File: src/rtl/hilo_pkg.sv
// hilo_pkg: shared width, FSM states and SPECIAL func codes for the HI/LO divide unit.
package hilo_pkg;

    localparam int DEF_WIDTH = 32;

    typedef enum logic [1:0] {
        IDLE,
        RUN,
        FIX
    } state_e;

    localparam logic [5:0] DIV  = 6'b011010;
    localparam logic [5:0] DIVU = 6'b011011;
    localparam logic [5:0] MFHI = 6'b010000;
    localparam logic [5:0] MFLO = 6'b010010;
    localparam logic [5:0] MTHI = 6'b010001;
    localparam logic [5:0] MTLO = 6'b010011;

endpackage

File: src/rtl/div_restoring_step.sv
// div_restoring_step: one radix-2 restoring division step (shift in a dividend bit, trial subtract).
module div_restoring_step #(
    parameter int WIDTH = 32
) (
    input  logic [WIDTH:0]   rem_i,
    input  logic [WIDTH-1:0] divisor_i,
    input  logic             bit_i,
    output logic [WIDTH:0]   rem_o,
    output logic             q_o
);

    logic [WIDTH+1:0] shifted;
    logic [WIDTH:0]   diff;

    assign shifted = {rem_i, bit_i};
    assign diff    = shifted[WIDTH:0] - {1'b0, divisor_i};
    assign q_o     = shifted >= {2'b00, divisor_i};
    assign rem_o   = q_o ? diff : shifted[WIDTH:0];

endmodule

File: src/rtl/hilo_divider.sv
// hilo_divider: multi-cycle restoring DIV/DIVU unit owning the HI/LO registers (MTHI/MTLO while idle).
// Define DIV_ZERO_FAST_EN to retire zero-divisor requests two edges after accept.
module hilo_divider
    import hilo_pkg::*;
#(
    parameter int WIDTH = DEF_WIDTH
) (
    input  logic             clock,
    input  logic             reset,
    input  logic             req_valid,
    input  logic             req_signed,
    input  logic [WIDTH-1:0] dividend,
    input  logic [WIDTH-1:0] divisor,
    output logic             req_ready,
    output logic             busy,
    output logic             done,
    output logic             div_zero,
    input  logic             hi_we,
    input  logic             lo_we,
    input  logic [WIDTH-1:0] wr_data,
    output logic [WIDTH-1:0] hi,
    output logic [WIDTH-1:0] lo
);

    localparam int CW = $clog2(WIDTH);

    state_e           state_q, state_d;
    logic [CW-1:0]    cnt_q, cnt_d;
    logic [WIDTH:0]   rem_q, rem_d, rem_step;
    logic [WIDTH-1:0] quo_q, quo_d, dvs_q, dvs_d, hi_q, hi_d, lo_q, lo_d;
    logic             qsign_q, qsign_d, rsign_q, rsign_d, zero_q, zero_d;
    logic             done_q, done_d, dz_q, dz_d;
    logic             q_bit, a_neg, b_neg, zero_req;
    logic [WIDTH-1:0] a_mag, b_mag;

    div_restoring_step #(.WIDTH(WIDTH)) u_step (
        .rem_i     (rem_q),
        .divisor_i (dvs_q),
        .bit_i     (quo_q[WIDTH-1]),
        .rem_o     (rem_step),
        .q_o       (q_bit)
    );

    assign a_neg    = req_signed & dividend[WIDTH-1];
    assign b_neg    = req_signed & divisor[WIDTH-1];
    assign a_mag    = a_neg ? -dividend : dividend;
    assign b_mag    = b_neg ? -divisor : divisor;
    assign zero_req = divisor == '0;

    assign req_ready = state_q == IDLE;
    assign busy      = state_q != IDLE;
    assign done      = done_q;
    assign div_zero  = dz_q;
    assign hi        = hi_q;
    assign lo        = lo_q;

    always_comb begin
        state_d = state_q;
        cnt_d   = cnt_q;
        rem_d   = rem_q;
        quo_d   = quo_q;
        dvs_d   = dvs_q;
        qsign_d = qsign_q;
        rsign_d = rsign_q;
        zero_d  = zero_q;
        hi_d    = hi_q;
        lo_d    = lo_q;
        dz_d    = dz_q;
        done_d  = 1'b0;
        case (state_q)
            IDLE: begin
                if (hi_we) hi_d = wr_data;
                if (lo_we) lo_d = wr_data;
                if (req_valid) begin
                    state_d = RUN;
                    cnt_d   = '0;
                    rem_d   = '0;
                    quo_d   = a_mag;
                    dvs_d   = b_mag;
                    qsign_d = a_neg ^ b_neg;
                    rsign_d = a_neg;
                    zero_d  = zero_req;
`ifdef DIV_ZERO_FAST_EN
                    // Preload |a| as the remainder and jump to the final RUN cycle.
                    if (zero_req) begin
                        cnt_d = CW'(WIDTH - 1);
                        rem_d = {1'b0, a_mag};
                    end
`endif
                end
            end
            RUN: begin
                rem_d = rem_step;
                quo_d = {quo_q[WIDTH-2:0], q_bit};
                cnt_d = cnt_q + 1'b1;
`ifdef DIV_ZERO_FAST_EN
                if (zero_q) begin
                    rem_d = rem_q;
                    quo_d = quo_q;
                end
`endif
                if (cnt_q == CW'(WIDTH - 1)) state_d = FIX;
            end
            FIX: begin
                // A zero divisor leaves |a| in the remainder, so the sign fix restores the raw dividend.
                lo_d    = zero_q ? '1 : (qsign_q ? -quo_q : quo_q);
                hi_d    = rsign_q ? -rem_q[WIDTH-1:0] : rem_q[WIDTH-1:0];
                dz_d    = zero_q;
                done_d  = 1'b1;
                state_d = IDLE;
            end
            default: state_d = IDLE;
        endcase
    end

    always_ff @(posedge clock) begin
        if (reset) begin
            state_q <= IDLE;
            cnt_q   <= '0;
            rem_q   <= '0;
            quo_q   <= '0;
            dvs_q   <= '0;
            qsign_q <= 1'b0;
            rsign_q <= 1'b0;
            zero_q  <= 1'b0;
            hi_q    <= '0;
            lo_q    <= '0;
            dz_q    <= 1'b0;
            done_q  <= 1'b0;
        end else begin
            state_q <= state_d;
            cnt_q   <= cnt_d;
            rem_q   <= rem_d;
            quo_q   <= quo_d;
            dvs_q   <= dvs_d;
            qsign_q <= qsign_d;
            rsign_q <= rsign_d;
            zero_q  <= zero_d;
            hi_q    <= hi_d;
            lo_q    <= lo_d;
            dz_q    <= dz_d;
            done_q  <= done_d;
        end
    end

endmodule
File: config.mk
export PLATFORM = ihp-sg13g2
export DESIGN_NAME = hilo_divider
export DESIGN_NICKNAME = d
export VERILOG_FILES = /design/src/rtl/hilo_pkg.sv /design/src/rtl/div_restoring_step.sv /design/src/rtl/hilo_divider.sv
export SDC_FILE = /design/constraint.sdc
export NUM_CORES = 1
export LEC_CHECK = 0
export BUFFER_PORTS_ARGS = -buffer_cell sg13g2_buf_2
export CAP_MARGIN = 5
export CORE_ASPECT_RATIO = 0.9
export CORE_MARGIN = 20
export CORE_UTILIZATION = 60
export CTS_CLUSTER_SIZE = 6
export DETAILED_ROUTE_END_ITERATION = 7
export PLACE_DENSITY = 0.79
export SETUP_SLACK_MARGIN = 0.4
export SLEW_MARGIN = 10
export SYNTH_ARGS = -nofsm -noshare
export SYNTH_HDL_FRONTEND = slang
export SYNTH_SLANG_ARGS = --single-unit
File: constraint.sdc
create_clock -name clock -period 3.4 [get_ports clock]
set_clock_uncertainty 0.15 [all_clocks]
set_input_delay 0.68 -clock clock [delete_from_list [all_inputs] [get_ports clock]]
set_output_delay 0.68 -clock clock [all_outputs]
set_load 0.005 [all_outputs]
* After elaboration in Yosys (flattened, before gate mapping)
Cells that the tools add are included.
Cells by class: $add $sub $neg 6, order comparisons 1, eq/ne operators 7, muxes and demuxes 20, bitwise operators 3, reductions and logical operators 10
Operator list (number):
- two-way mux 32 bit | 8
- one-hot mux 32 bit (2 select lines) | 3
- negation 32 bit | 4
- two-way mux 33 bit | 2
- one-hot mux 33 bit (2 select lines) | 1
- >= comparator 34 x 32 -> 1 bit | 1
- subtractor 33 x 32 -> 33 bit | 1
- zero test 32 bit | 1
- one-hot mux 5 bit (2 select lines) | 1
- AND reduction 2 bit | 5
- nonzero test 2 bit | 3
- adder 5 x 1 -> 5 bit (second input constant) | 1
- equality test 5 bit (second input constant) | 1
- two-way mux 5 bit | 1
- two-way mux 2 bit | 2
- inequality test 2 x 1 -> 1 bit (second input constant) | 2
- inequality test 2 bit (second input constant) | 2
- one-hot mux 2 bit (2 select lines) | 1
- bitwise AND 1 bit | 2
- equality test 2 x 1 -> 1 bit (second input constant) | 1
- equality test 2 bit (second input constant) | 1
- zero test 2 bit | 1
- two-way mux 1 bit | 1
- XOR 1 bit | 1
Storage, ports and cells: register bits 173, input port bits 102, output and inout bits 68, word-level logic and storage cells 59

* Logic depth before layout (Yosys ltp)
Gate-level depths: netlist of the first run.
word-level depth 4, mapped depth 18, depth with buffers taken out 11

* Cells and area by module
A second synthesis of the first run with hierarchy kept.
Second synthesis, totals: cells, all modules 1807, area, all modules 24608.1 µm²
By module, submodules not included:
- hilo_divider | times used 1, cells an instance 1430, area an instance 20749.0 µm², sequential area each 8475.1 µm²
- div_restoring_step | times used 1, cells an instance 377, area an instance 3859.0 µm², sequential area each 0.0 µm²

* Worst setup path after synthesis of the first run
OpenSTA, ideal clock, no wires.
path kind input port to flip-flop, start point in divisor[0], end point reg zero_q, setup time 0.117 ns, data arrival time 2.472 ns, required time 3.133 ns, path slack 0.661 ns, stages on the path 15, path buffers 4, cell sequence buf_2 > nor4_2 > and4_1 > buf_2 > nand4_1 > nor4_2 > nand4_1 > buf_1 > or4_1 > buf_1 > nor3_2 > nand2_1 > nor4_2 > nor2b_1 > a21o_1
Between the ends: longest elaborated chain between the ends 1
Ends and longest elaborated chain:
- start, declared | line hilo_divider.sv:13 | input logic [WIDTH-1:0] divisor,
- zero test 32 bit | line hilo_divider.sv:48 | assign zero_req = divisor == '0;
- end signal, assigned | line hilo_divider.sv:138 | zero_q <= zero_d;
- end, declared | line hilo_divider.sv:31 | logic qsign_q, qsign_d, rsign_q, rsign_d, zero_q, zero_d;
Every way passes these cells. A chain may end at the register's enable or synchronous reset.

* Worst setup path in the final report of the first run
start point in dividend[1], end point reg quo_q[27]
Between the ends: longest elaborated chain between the ends 4
Ends and longest elaborated chain:
- start, declared | line hilo_divider.sv:12 | input logic [WIDTH-1:0] dividend,
- negation 32 bit | line hilo_divider.sv:46 | assign a_mag = a_neg ? -dividend : dividend;
- two-way mux 32 bit | line hilo_divider.sv:46
- two-way mux 32 bit | line hilo_divider.sv:74 | if (req_valid) begin
- one-hot mux 32 bit (2 select lines) | line hilo_divider.sv:70 | case (state_q)
- end signal, assigned | line hilo_divider.sv:134 | quo_q <= quo_d;
- end, declared | line hilo_divider.sv:30 | logic [WIDTH-1:0] quo_q, quo_d, dvs_q, dvs_d, hi_q, hi_d, lo_q, lo_d;
Every way passes these cells. The select of a mux whose other input is x is not followed.

==> results.md, run 1 <==
- Num CTS Buffers: 49
- # diodes: 0
- Critical path startpoint category: primary input
- HP Class: reg -> reg
- Dominant synthesized flop cell: dfrbpq_1
- Clock buffer depth: 3
- H-Tree Level Count: 5
- N_taps: 0
- Clk slew on worst S/H paths: 0.03 ns
- Total Die Area: 56600 um2
- WS Path Type: in -> reg
- Initial drt markers: 750
- Max-fanout violation count: 1
- Initial antenna violation count: 0
- CTS tree: built
- Post-synthesis register bit count: 173
- Metal2 Wirelength: 26660 um
- Worst Slack Setup Final: 0.6177 ns
- Crit path required time: 3.49 ns
- Initial Utilization: 62.14%
- Final Hold Viols: 0
- Routed vias/inst: 5.944
- Core footprint: 37800 um2
- Synth Warn #: 1
- Failing checks: fanout limit
- Metal3 WL: 22410 um
- Commonest non-fill, non-tap cell in the layout: nand2_1
- Tot Pwr: 5.848 mW
- Metal4 WL post-DR: 2659 um
- Placed Cells: 2037
- Layout cell share with drive strength beyond 1: 10.81%
- Crit share post-route: 81.83%
- DP HPWL: 41290 um
- Vias after detailed routing: 12480
- Tot GR Track Use: 11.96%
- P&R area growth vs syn: 15.47%
- Crit path buf inv count: 1
- Count of cell types in the netlist: 32
- Slew @ Worst Pin: 0.4306 ns
- CTS resizes: 0
- Final Util: 71.75%
- RSZ-0062 raised after global routing: false
- Post-synthesis sequential area ratio: 36.08%
- Leakage: 808.2 nW
- First-pass GRT wire length: 80650 um
- VDD IR-drop max: 0.009065 V
- Max Freq: 0.3594 GHz
- Slew headroom: 82.83%
- Pre-CTS setup slack: 0.3139 ns
- Crit path cell chain: buf_2 -> or4_1 -> nor4_1 -> nand4_1 -> or3_1 -> nand3b_1 -> nor3_1 -> a21oi_1 -> xnor2_1 -> a21oi_1 -> nand2_1 -> a21oi_1
- Final net count: 2191
- Vias in the first global route: 12340
- Final setup fails: 0
- Crit path max-delay cell type: nor4_1
- Power Density: 215.6 nW/um2
- Final max-slew violation count: 0
- Clock Sinks: 173
- Critical path arrival: 2.88 ns
- # IOs: 170
- Wirelength per Cell: 24.65 um
- Sum Neg Setup Slack: 0 ns
- Final ANT Viol Nets: 0
- Top Family by Delay on Critical Path: simple AND/OR/NAND/NOR gates
- CP max stage delay: 0.38 ns
- Syn Inst Count: 1789
- Die Y: 227.7 um
- Grt total ovfl: 0
- Outcome: complete, but fails checks
- Most frequent cells in the layout: nand2_1 (224), nor2_1 (196), o21ai_1 (178)
- Gpl congestion: 0.5717
- Period minus WS final: 2.782 ns
- Die X: 248.6 um
- Syn Area/Cell: 13.13 um2
- Layout Cells excl Fill: 2100
- Total wire length: 51760 um
- Crit. End Element: flop
- Clk Latency, worst-skew pair: 0.37 ns
- Hold_ws: 0.1569 ns
- Root Buffer: buf_8
- Cell area after layout: 27120 um2
- Buffers on Ports: 169
- Max-cap violation count: 0
- Std cell rows: 48
- Area after DPL: 25520 um2
- Largest net degree at the start of global routing: 17
- CP max FO: 5
- TritonRoute pass-1 iters: 5
- Cell Area, Synth: 23490 um2
- CP most frequent cell: a21oi_1
- DRC viols: 0
-- repair_timing --
item	CTS	global route
setup buffers	0	1
endpoints found under the hold margin	0	0
hold buffers	0	0
setup endpoints to repair	0	15
-- where the power goes --
part,internal (mW),switching [mW]
clock network,1.41,0.696
registers,2.92,0.0959
logic,0.305,0.423
-- layer usage --
metal   vias to the layer above  track usage (%)  part of all wire [%]
Metal5                        -                0                 0.068
Metal4                        8           0.7164                   5.1
Metal3                      371            18.38                    43
Metal2                     5656            30.13                    52
Metal1                     6448                -                     -
-- synth_stat cells (21+ instances only) --
cell	instances	area [um2]
nand2_1	224	1626
buf_1	205	1488
nor2_1	196	1422
o21ai_1	178	1615
dfrbpq_1	173	8475
a21oi_1	142	1288
xnor2_1	92	1335
xor2_1	86	1248
nor3_1	81	734.8
nor2b_1	73	662.3
inv_1	61	332.0
nand2b_1	48	435.5
a221oi_1	44	638.7
nand3_1	23	208.7
or2_1	21	190.5
-- kinds of logic after synthesis --
family | share of synthesized area, %
buffers and inverters | 8.714
other | 0.03090
muxes | 1.004
AOI/OAI and AO/OA | 16.63
DFF | 36.08
and+or+nand+nor | 26.54
xor gates and xnor gates | 11.00
-- worst register-to-register path, stage delays in order, from the launching register on --
cell and delay, ns:
dfrbpq_1 0.25, nor4_2 0.21, and4_1 0.25, nand4_1 0.32, or4_1 0.32, or3_1 0.21
or4_1 0.23, or3_1 0.19, or3_1 0.16, o21ai_1 0.12, xor2_1 0.14, o21ai_1 0.06
-- layout make-up --
type / instances / area (um2)
Fill cell: 1868 / 10680
Multi-Input combinational cell: 1328 / 12960
Clock inverter: 13 / 70.76
Timing Repair Buffer: 303 / 2524
Sequential cell: 173 / 8475
Clock buffer: 49 / 1504
Inverter: 61 / 332.0
Tie cell: 173 / 1256
-- registers in the layout, indices dropped and copies added, names as in the netlist --
name	cells
rem_q	33
dvs_q	32
hi	32
div_zero	1
zero_q	1
done	1
cnt_q	5
state_q	2
qsign_q	1
rsign_q	1
lo	32
quo_q	32
-- final timing paths --
kind | slack, ns | from | cells past startpoint | to
setup reg to reg | 0.68 | rem_q[0] | 11 | hi[31]
hold / removal | 0.16 | lo[25] | 2 | lo[25]
hold reg to reg | 0.16 | lo[25] | 2 | lo[25]
setup / recovery | 0.62 | dividend[1] | 12 | quo_q[27]
No activity file was read; power rests on OpenSTA's default activity.
==> inputs of run 2 (changes only) <==
==> constraint.sdc (replaced) <==
create_clock -name clock -period 2.9 [get_ports clock]
set_clock_uncertainty 0.15 [all_clocks]
set_input_delay 0.58 -clock clock [delete_from_list [all_inputs] [get_ports clock]]
set_output_delay 0.58 -clock clock [all_outputs]
set_load 0.005 [all_outputs]
==> run 2 against run 1 <==
Against the previous run:
- the flow still finishes with violations (fanout limit)
- critical path depth is 1 higher
- register-to-register slack worse by 0.27 ns
- first-iteration DRC count up 13%
- design area increased by 1.4%
- utilization up 1.0 points
- sequential power grew 17%
- clock power grew 17%
- total power up 18%
- largest power group unchanged
==> results.md, run 2 (synthesis results as in run 1) <==
- Largest net degree at the start of global routing: 17 (unchanged)
- Crit path cell chain: or4_1 -> nor4_2 -> nand4_1 -> buf_2 -> nor4_2 -> nand3_1 -> buf_4 -> or3_1 -> or3_1 -> or2_1 -> o21ai_1 -> xor2_1 -> a221oi_1
- Crit path buf inv count: 2 (+1)
- H-Tree Level Count: 5 (unchanged)
- Initial antenna violation count: 0 (unchanged)
- Vias after detailed routing: 12780 (+2.3%)
- Grt total ovfl: 0 (unchanged)
- Top Family by Delay on Critical Path: simple AND/OR/NAND/NOR gates
- Wirelength per Cell: 24.60 um (-0.21%)
- Commonest non-fill, non-tap cell in the layout: nand2_1
- CTS tree: built
- WHS Path Cells: 2 (unchanged)
- Most frequent cells in the layout: nand2_1 (223), nor2_1 (196), buf_2 (183)
- Max-cap violation count: 0 (unchanged)
- Clk Latency, worst-skew pair: 0.37 ns (about the same)
- Die X: 248.6 um (unchanged)
- Fill cells: 1839 (-1.6%)
- First-pass GRT wire length: 80440 um (-0.26%)
- # diodes: 0 (unchanged)
- Max FFs per register: 33 (unchanged)
- Max Freq: 0.4021 GHz
- Sum Neg Setup Slack: 0 ns (unchanged)
- RSZ-0062 raised after global routing: true
- Clk slew on worst S/H paths: 0.03 ns (about the same)
- Outcome: complete, but fails checks
- Final net count: 2232 (+1.9%)
- Clock buffer depth: 3 (unchanged)
- Leakage: 788.3 nW (-2.5%)
- Final ANT Viol Nets: 0 (unchanged)
- DP HPWL: 41600 um (+0.76%)
- Tot Pwr: 6.881 mW (+18%)
- Num CTS Buffers: 49 (unchanged)
- CP max stage delay: 0.24 ns (-0.14 ns)
- DRC viols: 0 (unchanged)
- Total Die Area: 56600 um2 (unchanged)
- Slew @ Worst Pin: 0.4597 ns (+0.02910 ns)
- Slew headroom: 81.67% (-1.2 points)
- Crit path max-delay cell type: or4_1
- Power Density: 250.2 nW/um2 (+16%)
- Critical path arrival: 2.57 ns (-0.31 ns)
- Vias in the first global route: 12350 (+0.049%)
- Period minus WS final: 2.487 ns
- # IOs: 170 (unchanged)
- Min-delay src: rem_q[32]
- HP Class: reg -> reg
- Crit path required time: 2.99 ns (-0.50 ns)
- Routed vias/inst: 5.967 (+0.39%)
- Max-fanout violation count: 1 (unchanged)
- Initial Utilization: 62.14% (unchanged)
- Gpl congestion: 0.5764 (+0.82%)
- Failing checks: fanout limit
- Flop2flop setup slack: 0.41 ns (-0.27 ns)
- Initial drt markers: 850 (+13%)
- Buffers on Ports: 169 (unchanged)
- Layout cell share with drive strength beyond 1: 11.96% (+1.1 points)
- N_taps: 0 (unchanged)
- TritonRoute pass-1 iters: 5 (unchanged)
- Hold Path End: rem_q[32]
- Final setup fails: 0 (unchanged)
- WS Path Type: reg -> reg
- Clock Sinks: 173 (unchanged)
- Crit. End Element: flop
- Core footprint: 37800 um2 (unchanged)
- Final Hold Viols: 0 (unchanged)
- Worst r2r path cells: 13 (+2)
- P&R area growth vs syn: 17.08%
- Top reg by flops: rem_q
- Total wire length: 52660 um (+1.7%)
- CP max FO: 3 (-2)
- Final max-slew violation count: 0 (unchanged)
- Root Buffer: buf_8
- Die Y: 227.7 um (unchanged)
- Std cell rows: 48 (unchanged)
- Tot GR Track Use: 11.95% (about the same)
- Crit share post-route: 85.76%
- VDD IR-drop max: 0.01030 V (+14%)
- FF-to-FF End: lo[30]
- Critical path startpoint category: flop
- Worst R2R Start: quo_q[3]
==> run 2: cell types whose count changed in the layout (fill, tap and decap cells not counted), sizes merged <==
cell / change
buf: +41
==> run 2: worst max-delay path by stage <==
stage	end	slack [ns]	start	cells after the start
after floorplan	zero_q	0.31	divisor[1]	15
after global placement	quo_q[27]	0.10	dividend[1]	12
after detailed placement	quo_q[27]	0.07	dividend[1]	12
after CTS	hi[31]	0.40	rem_q[0]	11
after global routing	lo[30]	0.35	quo_q[3]	13
final	lo[30]	0.41	quo_q[3]	13
==> run 2: routing by layer <==
layer   track usage [%]  routed length, um  vias up
Metal1                -                  -     6534
Metal2            30.24              27160     5776
Metal3            18.32              22420      464
Metal4           0.6385               3065        2
Metal5                0                 15        -
==> run 2: area by class of cell <==
type                    instances  area [um2]  area share, %
multi-input cells            1328       13000          47.26
flip-flops and latches        173        8490          30.87
repair buffers                344        2850          10.37
clock buffers                  49        1504          5.470
tie cells                     173        1256          4.566
inverters                      61       332.0          1.207
clock inverters                13       70.76         0.2573
==> run 2: timing repair <==
action	4_1_cts	5_1_grt
hold buffers	0	0
pin swaps	4	26
endpoints found under the setup margin	29	41
setup buffers	4	32
gates resized for setup	2	17
cloned	0	0
==> run 2: tightest hold or removal path: cells and delay by family, from the launching register on <==
kind,cells,cell delay (ns)
AO/OA/AOI/OAI,2,0.09
flip-flops,1,0.18
==> run 2: per-stage QoR <==
step           util (%)  cells  cell area [um2]  worst slack, ns  hold slack [ns]
2_1_floorplan         -   1961            24780           0.3093           0.1300
3_3_place_gp      67.67   2043            25580           0.1035           0.1419
3_5_place_dp      67.67   2043            25580          0.06743           0.1494
4_1_cts           71.96   2109            27200           0.4033           0.1578
5_1_grt           72.75   2141            27500           0.3526           0.1640
6_report          72.75   2141            27500           0.4129           0.1587
==> run 2: power breakdown <==
part / switching, mW / internal, mW
clock: 0.809 / 1.65
combinational: 0.510 / 0.373
sequential: 0.112 / 3.43
total: 1.43 / 5.45
==> inputs of run 3 (changes only) <==
--- a/config.mk
+++ b/config.mk
@@ -5,6 +5,7 @@
 export SDC_FILE = /design/constraint.sdc
 export NUM_CORES = 1
 export LEC_CHECK = 0
+export ABC_AREA = 1
 export BUFFER_PORTS_ARGS = -buffer_cell sg13g2_buf_2
 export CAP_MARGIN = 5
 export CORE_ASPECT_RATIO = 0.9
@@ -14,7 +15,6 @@
 export DETAILED_ROUTE_END_ITERATION = 7
 export PLACE_DENSITY = 0.79
 export SETUP_SLACK_MARGIN = 0.4
-export SLEW_MARGIN = 10
 export SYNTH_ARGS = -nofsm -noshare
 export SYNTH_HDL_FRONTEND = slang
 export SYNTH_SLANG_ARGS = --single-unit
==> run 3 against run 2 <==
Against the previous run:
- synthesized cell count fell by 7.2%
- synthesized area fell by 7.6%
- the flow now stops in 5_1_grt
==> results.md, run 3 <==
- Root Buffer: buf_8
- Dominant synthesized flop cell: dfrbpq_1
- Synth area leaders: dfrbpq_1 (39%), o21ai_1 (11%), nand2_1 (8.8%), a21oi_1 (8.1%), nor2_1 (5.3%)
- Mux share of post-synthesis cell area: 0% (-1.0 points)
- Die Y: 220.5 um (-3.2%)
- Die X: 240.5 um (-3.2%)
- # IOs: 170 (unchanged)
- Std cell rows: 47 (-2.1%)
- Compound-cell area share of the yosys netlist: 20.52% (+3.9 points)
- Syn Inst Count: 1660 (-7.2%)
- Initial Utilization: 61.05% (-1.1 points)
- Num CTS Buffers: 49 (unchanged)
- Syn Area/Cell: 13.08 um2 (-0.38%)
- Cell Area, Synth: 21710 um2 (-7.6%)
- Fail Step: 5_1_grt
- Post-synthesis xor/xnor area fraction: 6.552% (-4.4 points)
- Initial antenna violation count: 0
- Gpl congestion: 0.5705 (-1.0%)
- Synth top area share: 39.04% (+3.0 points)
- Count of cell types in the netlist: 35 (+9.4%)
- Simple-gate share of the synthesized area: 24.95% (-1.6 points)
- Top cells by count, synth: nand2_1 (262), o21ai_1 (254), a21oi_1 (195)
- Top-count cell post-synth: nand2_1
- Post-synthesis sequential area ratio: 39.04% (+3.0 points)
- Pre-CTS setup slack: -0.6551 ns (-0.7226 ns)
- Synth Warn #: 1 (unchanged)
- Post-synthesis register bit count: 173 (unchanged)
- Worst endpoint type: register data pin
- Largest area contributor in the netlist: dfrbpq_1
- H-Tree Level Count: 5 (unchanged)
- DP HPWL: 44040 um (+5.9%)
- Buffers on Ports: 169 (unchanged)
- Outcome: stopped before the end
- Clock buffer depth: 3 (unchanged)
- Largest family of logic cells by synthesized area: simple AND/OR/NAND/NOR gates
- Error msg: [ERROR DPL-0033] detailed placement checks failed during check placement.
- Critical endpoint after global-route timing repair: rem_q[2]$_SDFFE_PP0P_/D
- Clock Sinks: 173 (unchanged)
- Largest net degree at the start of global routing: 17
[run 3: metrics by stage]
stage | std cells | cell area (um2) | utilization (%) | hold slack, ns
floorplan | 1832 | 23250 | - | 0.1114
global placement | 2190 | 25990 | 73.09 | 0.1230
detailed placement | 2190 | 25990 | 73.09 | 0.1322
CTS | 2929 | 32970 | 92.72 | 0.1415
[run 3: kinds of logic after synthesis]
| kind of cell | after synthesis |
|---|---|
| buffers and inverters | 251 |
| other | 1 |
| xor gates and xnor gates | 98 |
| DFF | 173 |
| AOI/OAI and AO/OA | 479 |
| and+or+nand+nor | 658 |
[run 3: what timing repair did]
item / in CTS
setup endpoints to repair: 73
gates cloned: 0
pin swaps: 66
setup buffers: 677
resized for setup: 95
hold buffers: 0
==> inputs of run 4 (changes only) <==
--- a/config.mk
+++ b/config.mk
@@ -8,13 +8,10 @@
 export ABC_AREA = 1
 export BUFFER_PORTS_ARGS = -buffer_cell sg13g2_buf_2
 export CAP_MARGIN = 5
-export CORE_ASPECT_RATIO = 0.9
 export CORE_MARGIN = 20
-export CORE_UTILIZATION = 60
-export CTS_CLUSTER_SIZE = 6
+export CORE_UTILIZATION = 40
 export DETAILED_ROUTE_END_ITERATION = 7
-export PLACE_DENSITY = 0.79
-export SETUP_SLACK_MARGIN = 0.4
+export PLACE_DENSITY_LB_ADDON = 0.15
 export SYNTH_ARGS = -nofsm -noshare
 export SYNTH_HDL_FRONTEND = slang
 export SYNTH_SLANG_ARGS = --single-unit
==> run 4 against run 3 <==
Against the previous run:
- the flow now finishes, with violations (fanout limit, setup timing)
- synthesized area stayed put
- synthesized cell count stayed put
==> results.md, run 4 <==
- Outcome: complete, but fails checks
- Failing checks: fanout limit, setup timing
- Clock buffer depth: 3 (unchanged)
- # diodes: 0
- # IOs: 170 (unchanged)
- Critical path arrival: 3.43 ns
- Clk Latency, worst-skew pair: 0.37 ns
- Max-fanout violation count: 1
- Final Hold Viols: 0
- Root Buffer: buf_8
- Grt total ovfl: 0
- Commonest non-fill, non-tap cell in the layout: buf_1
- Die Y: 273.0 um (+24%)
- Leakage: 1654 nW
- Count of cell types in the netlist: 35 (unchanged)
- Metal4 WL post-DR: 1752 um
- Top cells by count, synth: nand2_1 (262), o21ai_1 (254), a21oi_1 (195)
- DP HPWL: 45740 um (+3.9%)
- Top reg by flops: rem_q
- Fill cells: 3118
- Min-delay src: cnt_q[2]
- Max FFs per register: 33
- Layout cell share with drive strength beyond 1: 19.37%
- N_taps: 0
- Post-synthesis sequential area ratio: 39.04% (unchanged)
- Layout Cells excl Fill: 2334
- Slew headroom: 78.20%
- Worst Setup SP: dvs_q[0]
- Crit. End Element: flop
- Die X: 273.0 um (+13%)
- Syn Inst Count: 1660 (unchanged)
- Initial Utilization: 41.12% (-20 points)
- Power Density: 279.5 nW/um2
- Final net count: 2425
- Top-count cell post-synth: nand2_1
- Crit path required time: 3.00 ns
- FF/Latch Area: 8490 um2
- H-Tree Level Count: 5 (unchanged)
- Post-synthesis register bit count: 173 (unchanged)
- Num CTS Buffers: 49 (unchanged)
- Cell area after layout: 28630 um2
- DR top layer: Metal4
- Area after DPL: 25830 um2 (-0.62%)
- Critical path startpoint category: flop
- Gpl congestion: 0.4877 (-15%)
- WS Path Type: reg -> reg
- CP max stage delay: 0.20 ns
- Total Die Area: 74520 um2
- Largest area contributor in the netlist: dfrbpq_1
- Top Family by Delay on Critical Path: buffers and inverters
- Synth top area share: 39.04% (unchanged)
- Initial antenna violation count: 0
- P&R area growth vs syn: 31.85%
- Core footprint: 52800 um2
- Routed vias/inst: 5.386
- Std cell rows: 60 (+28%)
- Syn Area/Cell: 13.08 um2 (unchanged)
- Simple-gate share of the synthesized area: 24.95% (unchanged)
- RSZ-0062 raised after global routing: true
- CP most frequent cell: buf_1
- Largest family of logic cells by synthesized area: simple AND/OR/NAND/NOR gates
- Worst Slack Setup Final: -0.4321 ns
- Clock Sinks: 173 (unchanged)
- Metal3 WL: 25420 um
- Cell Area, Synth: 21710 um2 (unchanged)
- Slew @ Worst Pin: 0.5466 ns
- Vias after detailed routing: 12570
- Area occupied by multi-input gates: 11710 um2
- Total wire length: 57620 um
- Synth Warn #: 1 (unchanged)
- Final ANT Viol Nets: 0
- Largest net degree at the start of global routing: 17
- Buffers on Ports: 169 (unchanged)
- VDD IR-drop max: 0.01062 V
- Wirelength per Cell: 24.69 um
- Max Freq: 0.3001 GHz
- Metal2 Wirelength: 30450 um
- Dominant synthesized flop cell: dfrbpq_1
- Post-synthesis xor/xnor area fraction: 6.552% (unchanged)
- Period minus WS final: 3.332 ns
- Compound-cell area share of the yosys netlist: 20.52% (unchanged)
- Crit path buf inv count: 34
- Hold-fix buffers at CTS: 0 (unchanged)
- First-pass GRT wire length: 84790 um
- CP max FO: 2
- Worst R2R Start: dvs_q[0]
- Final max-slew violation count: 0
- Vias in the first global route: 12340
- Clk slew on worst S/H paths: 0.03 ns
- Final setup fails: 44
- Mux share of post-synthesis cell area: 0% (unchanged)
- HP Class: reg -> reg
- Synth area leaders: dfrbpq_1 (39%), o21ai_1 (11%), nand2_1 (8.8%), a21oi_1 (8.1%), nor2_1 (5.3%)
- DRC viols: 0
- Most frequent cells in the layout: buf_1 (336), o21ai_1 (254), nand2_1 (247)
- Placed Cells: 2190 (unchanged)
- Initial drt markers: 609
- CTS tree: built
- Crit path max-delay cell type: dfrbpq_2
- TritonRoute pass-1 iters: 4
- Max-cap violation count: 0
- Tot GR Track Use: 9.864%
- Crit share post-route: 114.9%
run 4: cell counts after synthesis:
Identical to the previous run, type by type.
run 4: area by class of cell:
cell class | instances | share of cell area, %
inverters | 158 | 3.645
clock inverters | 13 | 0.2472
tie cells | 173 | 4.386
multi-input cells | 1235 | 40.90
repair buffers | 533 | 15.92
clock buffers | 49 | 5.254
flip-flops and latches | 173 | 29.66
run 4: routing by layer:
metal	GRT usage, %	vias to the layer above
Metal5	0	-
Metal3	15.94	264
Metal1	-	6727
Metal4	0.1392	0
Metal2	24.20	5581
run 4: report_power, final:
group,switching (mW),total [mW],internal (mW)
clock network,0.828,2.48,1.65
logic,1.05,1.83,0.777
registers,0.150,3.69,3.54
run 4: what timing repair did:
action                     4_1_cts  5_1_grt
setup buffers                   45       47
gates resized for setup         19      101
pin swaps                       11       75
setup endpoints to repair       46       65
run 4: final timing paths:
kind	endpoint	depth (start not counted)	slack [ns]
worst max-delay path	rem_q[2]	39	-0.43
worst min register to register	cnt_q[2]	2	0.14
worst min-delay path	cnt_q[2]	2	0.14
worst max register to register	rem_q[2]	39	-0.43
run 4: stage by stage:
step / setup slack (ns) / power [mW] / hold slack (ns) / util, % / TNS (ns)
after floorplan: -0.2334 / 4.680 / 0.1114 / - / -0.9466
after global placement: -0.4897 / 5.274 / 0.1275 / 48.92 / -10.60
after detailed placement: -0.5513 / 5.302 / 0.1319 / 48.92 / -14.45
after CTS: -0.2667 / 7.852 / 0.1393 / 52.65 / -7.990
after global routing: -0.6517 / 8.341 / 0.1528 / 54.22 / -25.46
final: -0.4321 / 8.001 / 0.1386 / 54.22 / -12.25
run 4: kinds of logic (layout without fill, tap and decap cells):
group,count (synthesis),after routing
AOI/OAI and AO/OA,479,479
xor gates and xnor gates,98,98
buffers and inverters,251,753
DFF,173,173
other,1,173
and+or+nand+nor,658,658
run 4: worst min-delay path, stage by stage (launching register included):
cell and delay (ns):
dfrbpq_1 0.17, a21oi_1 0.05, a21oi_1 0.03
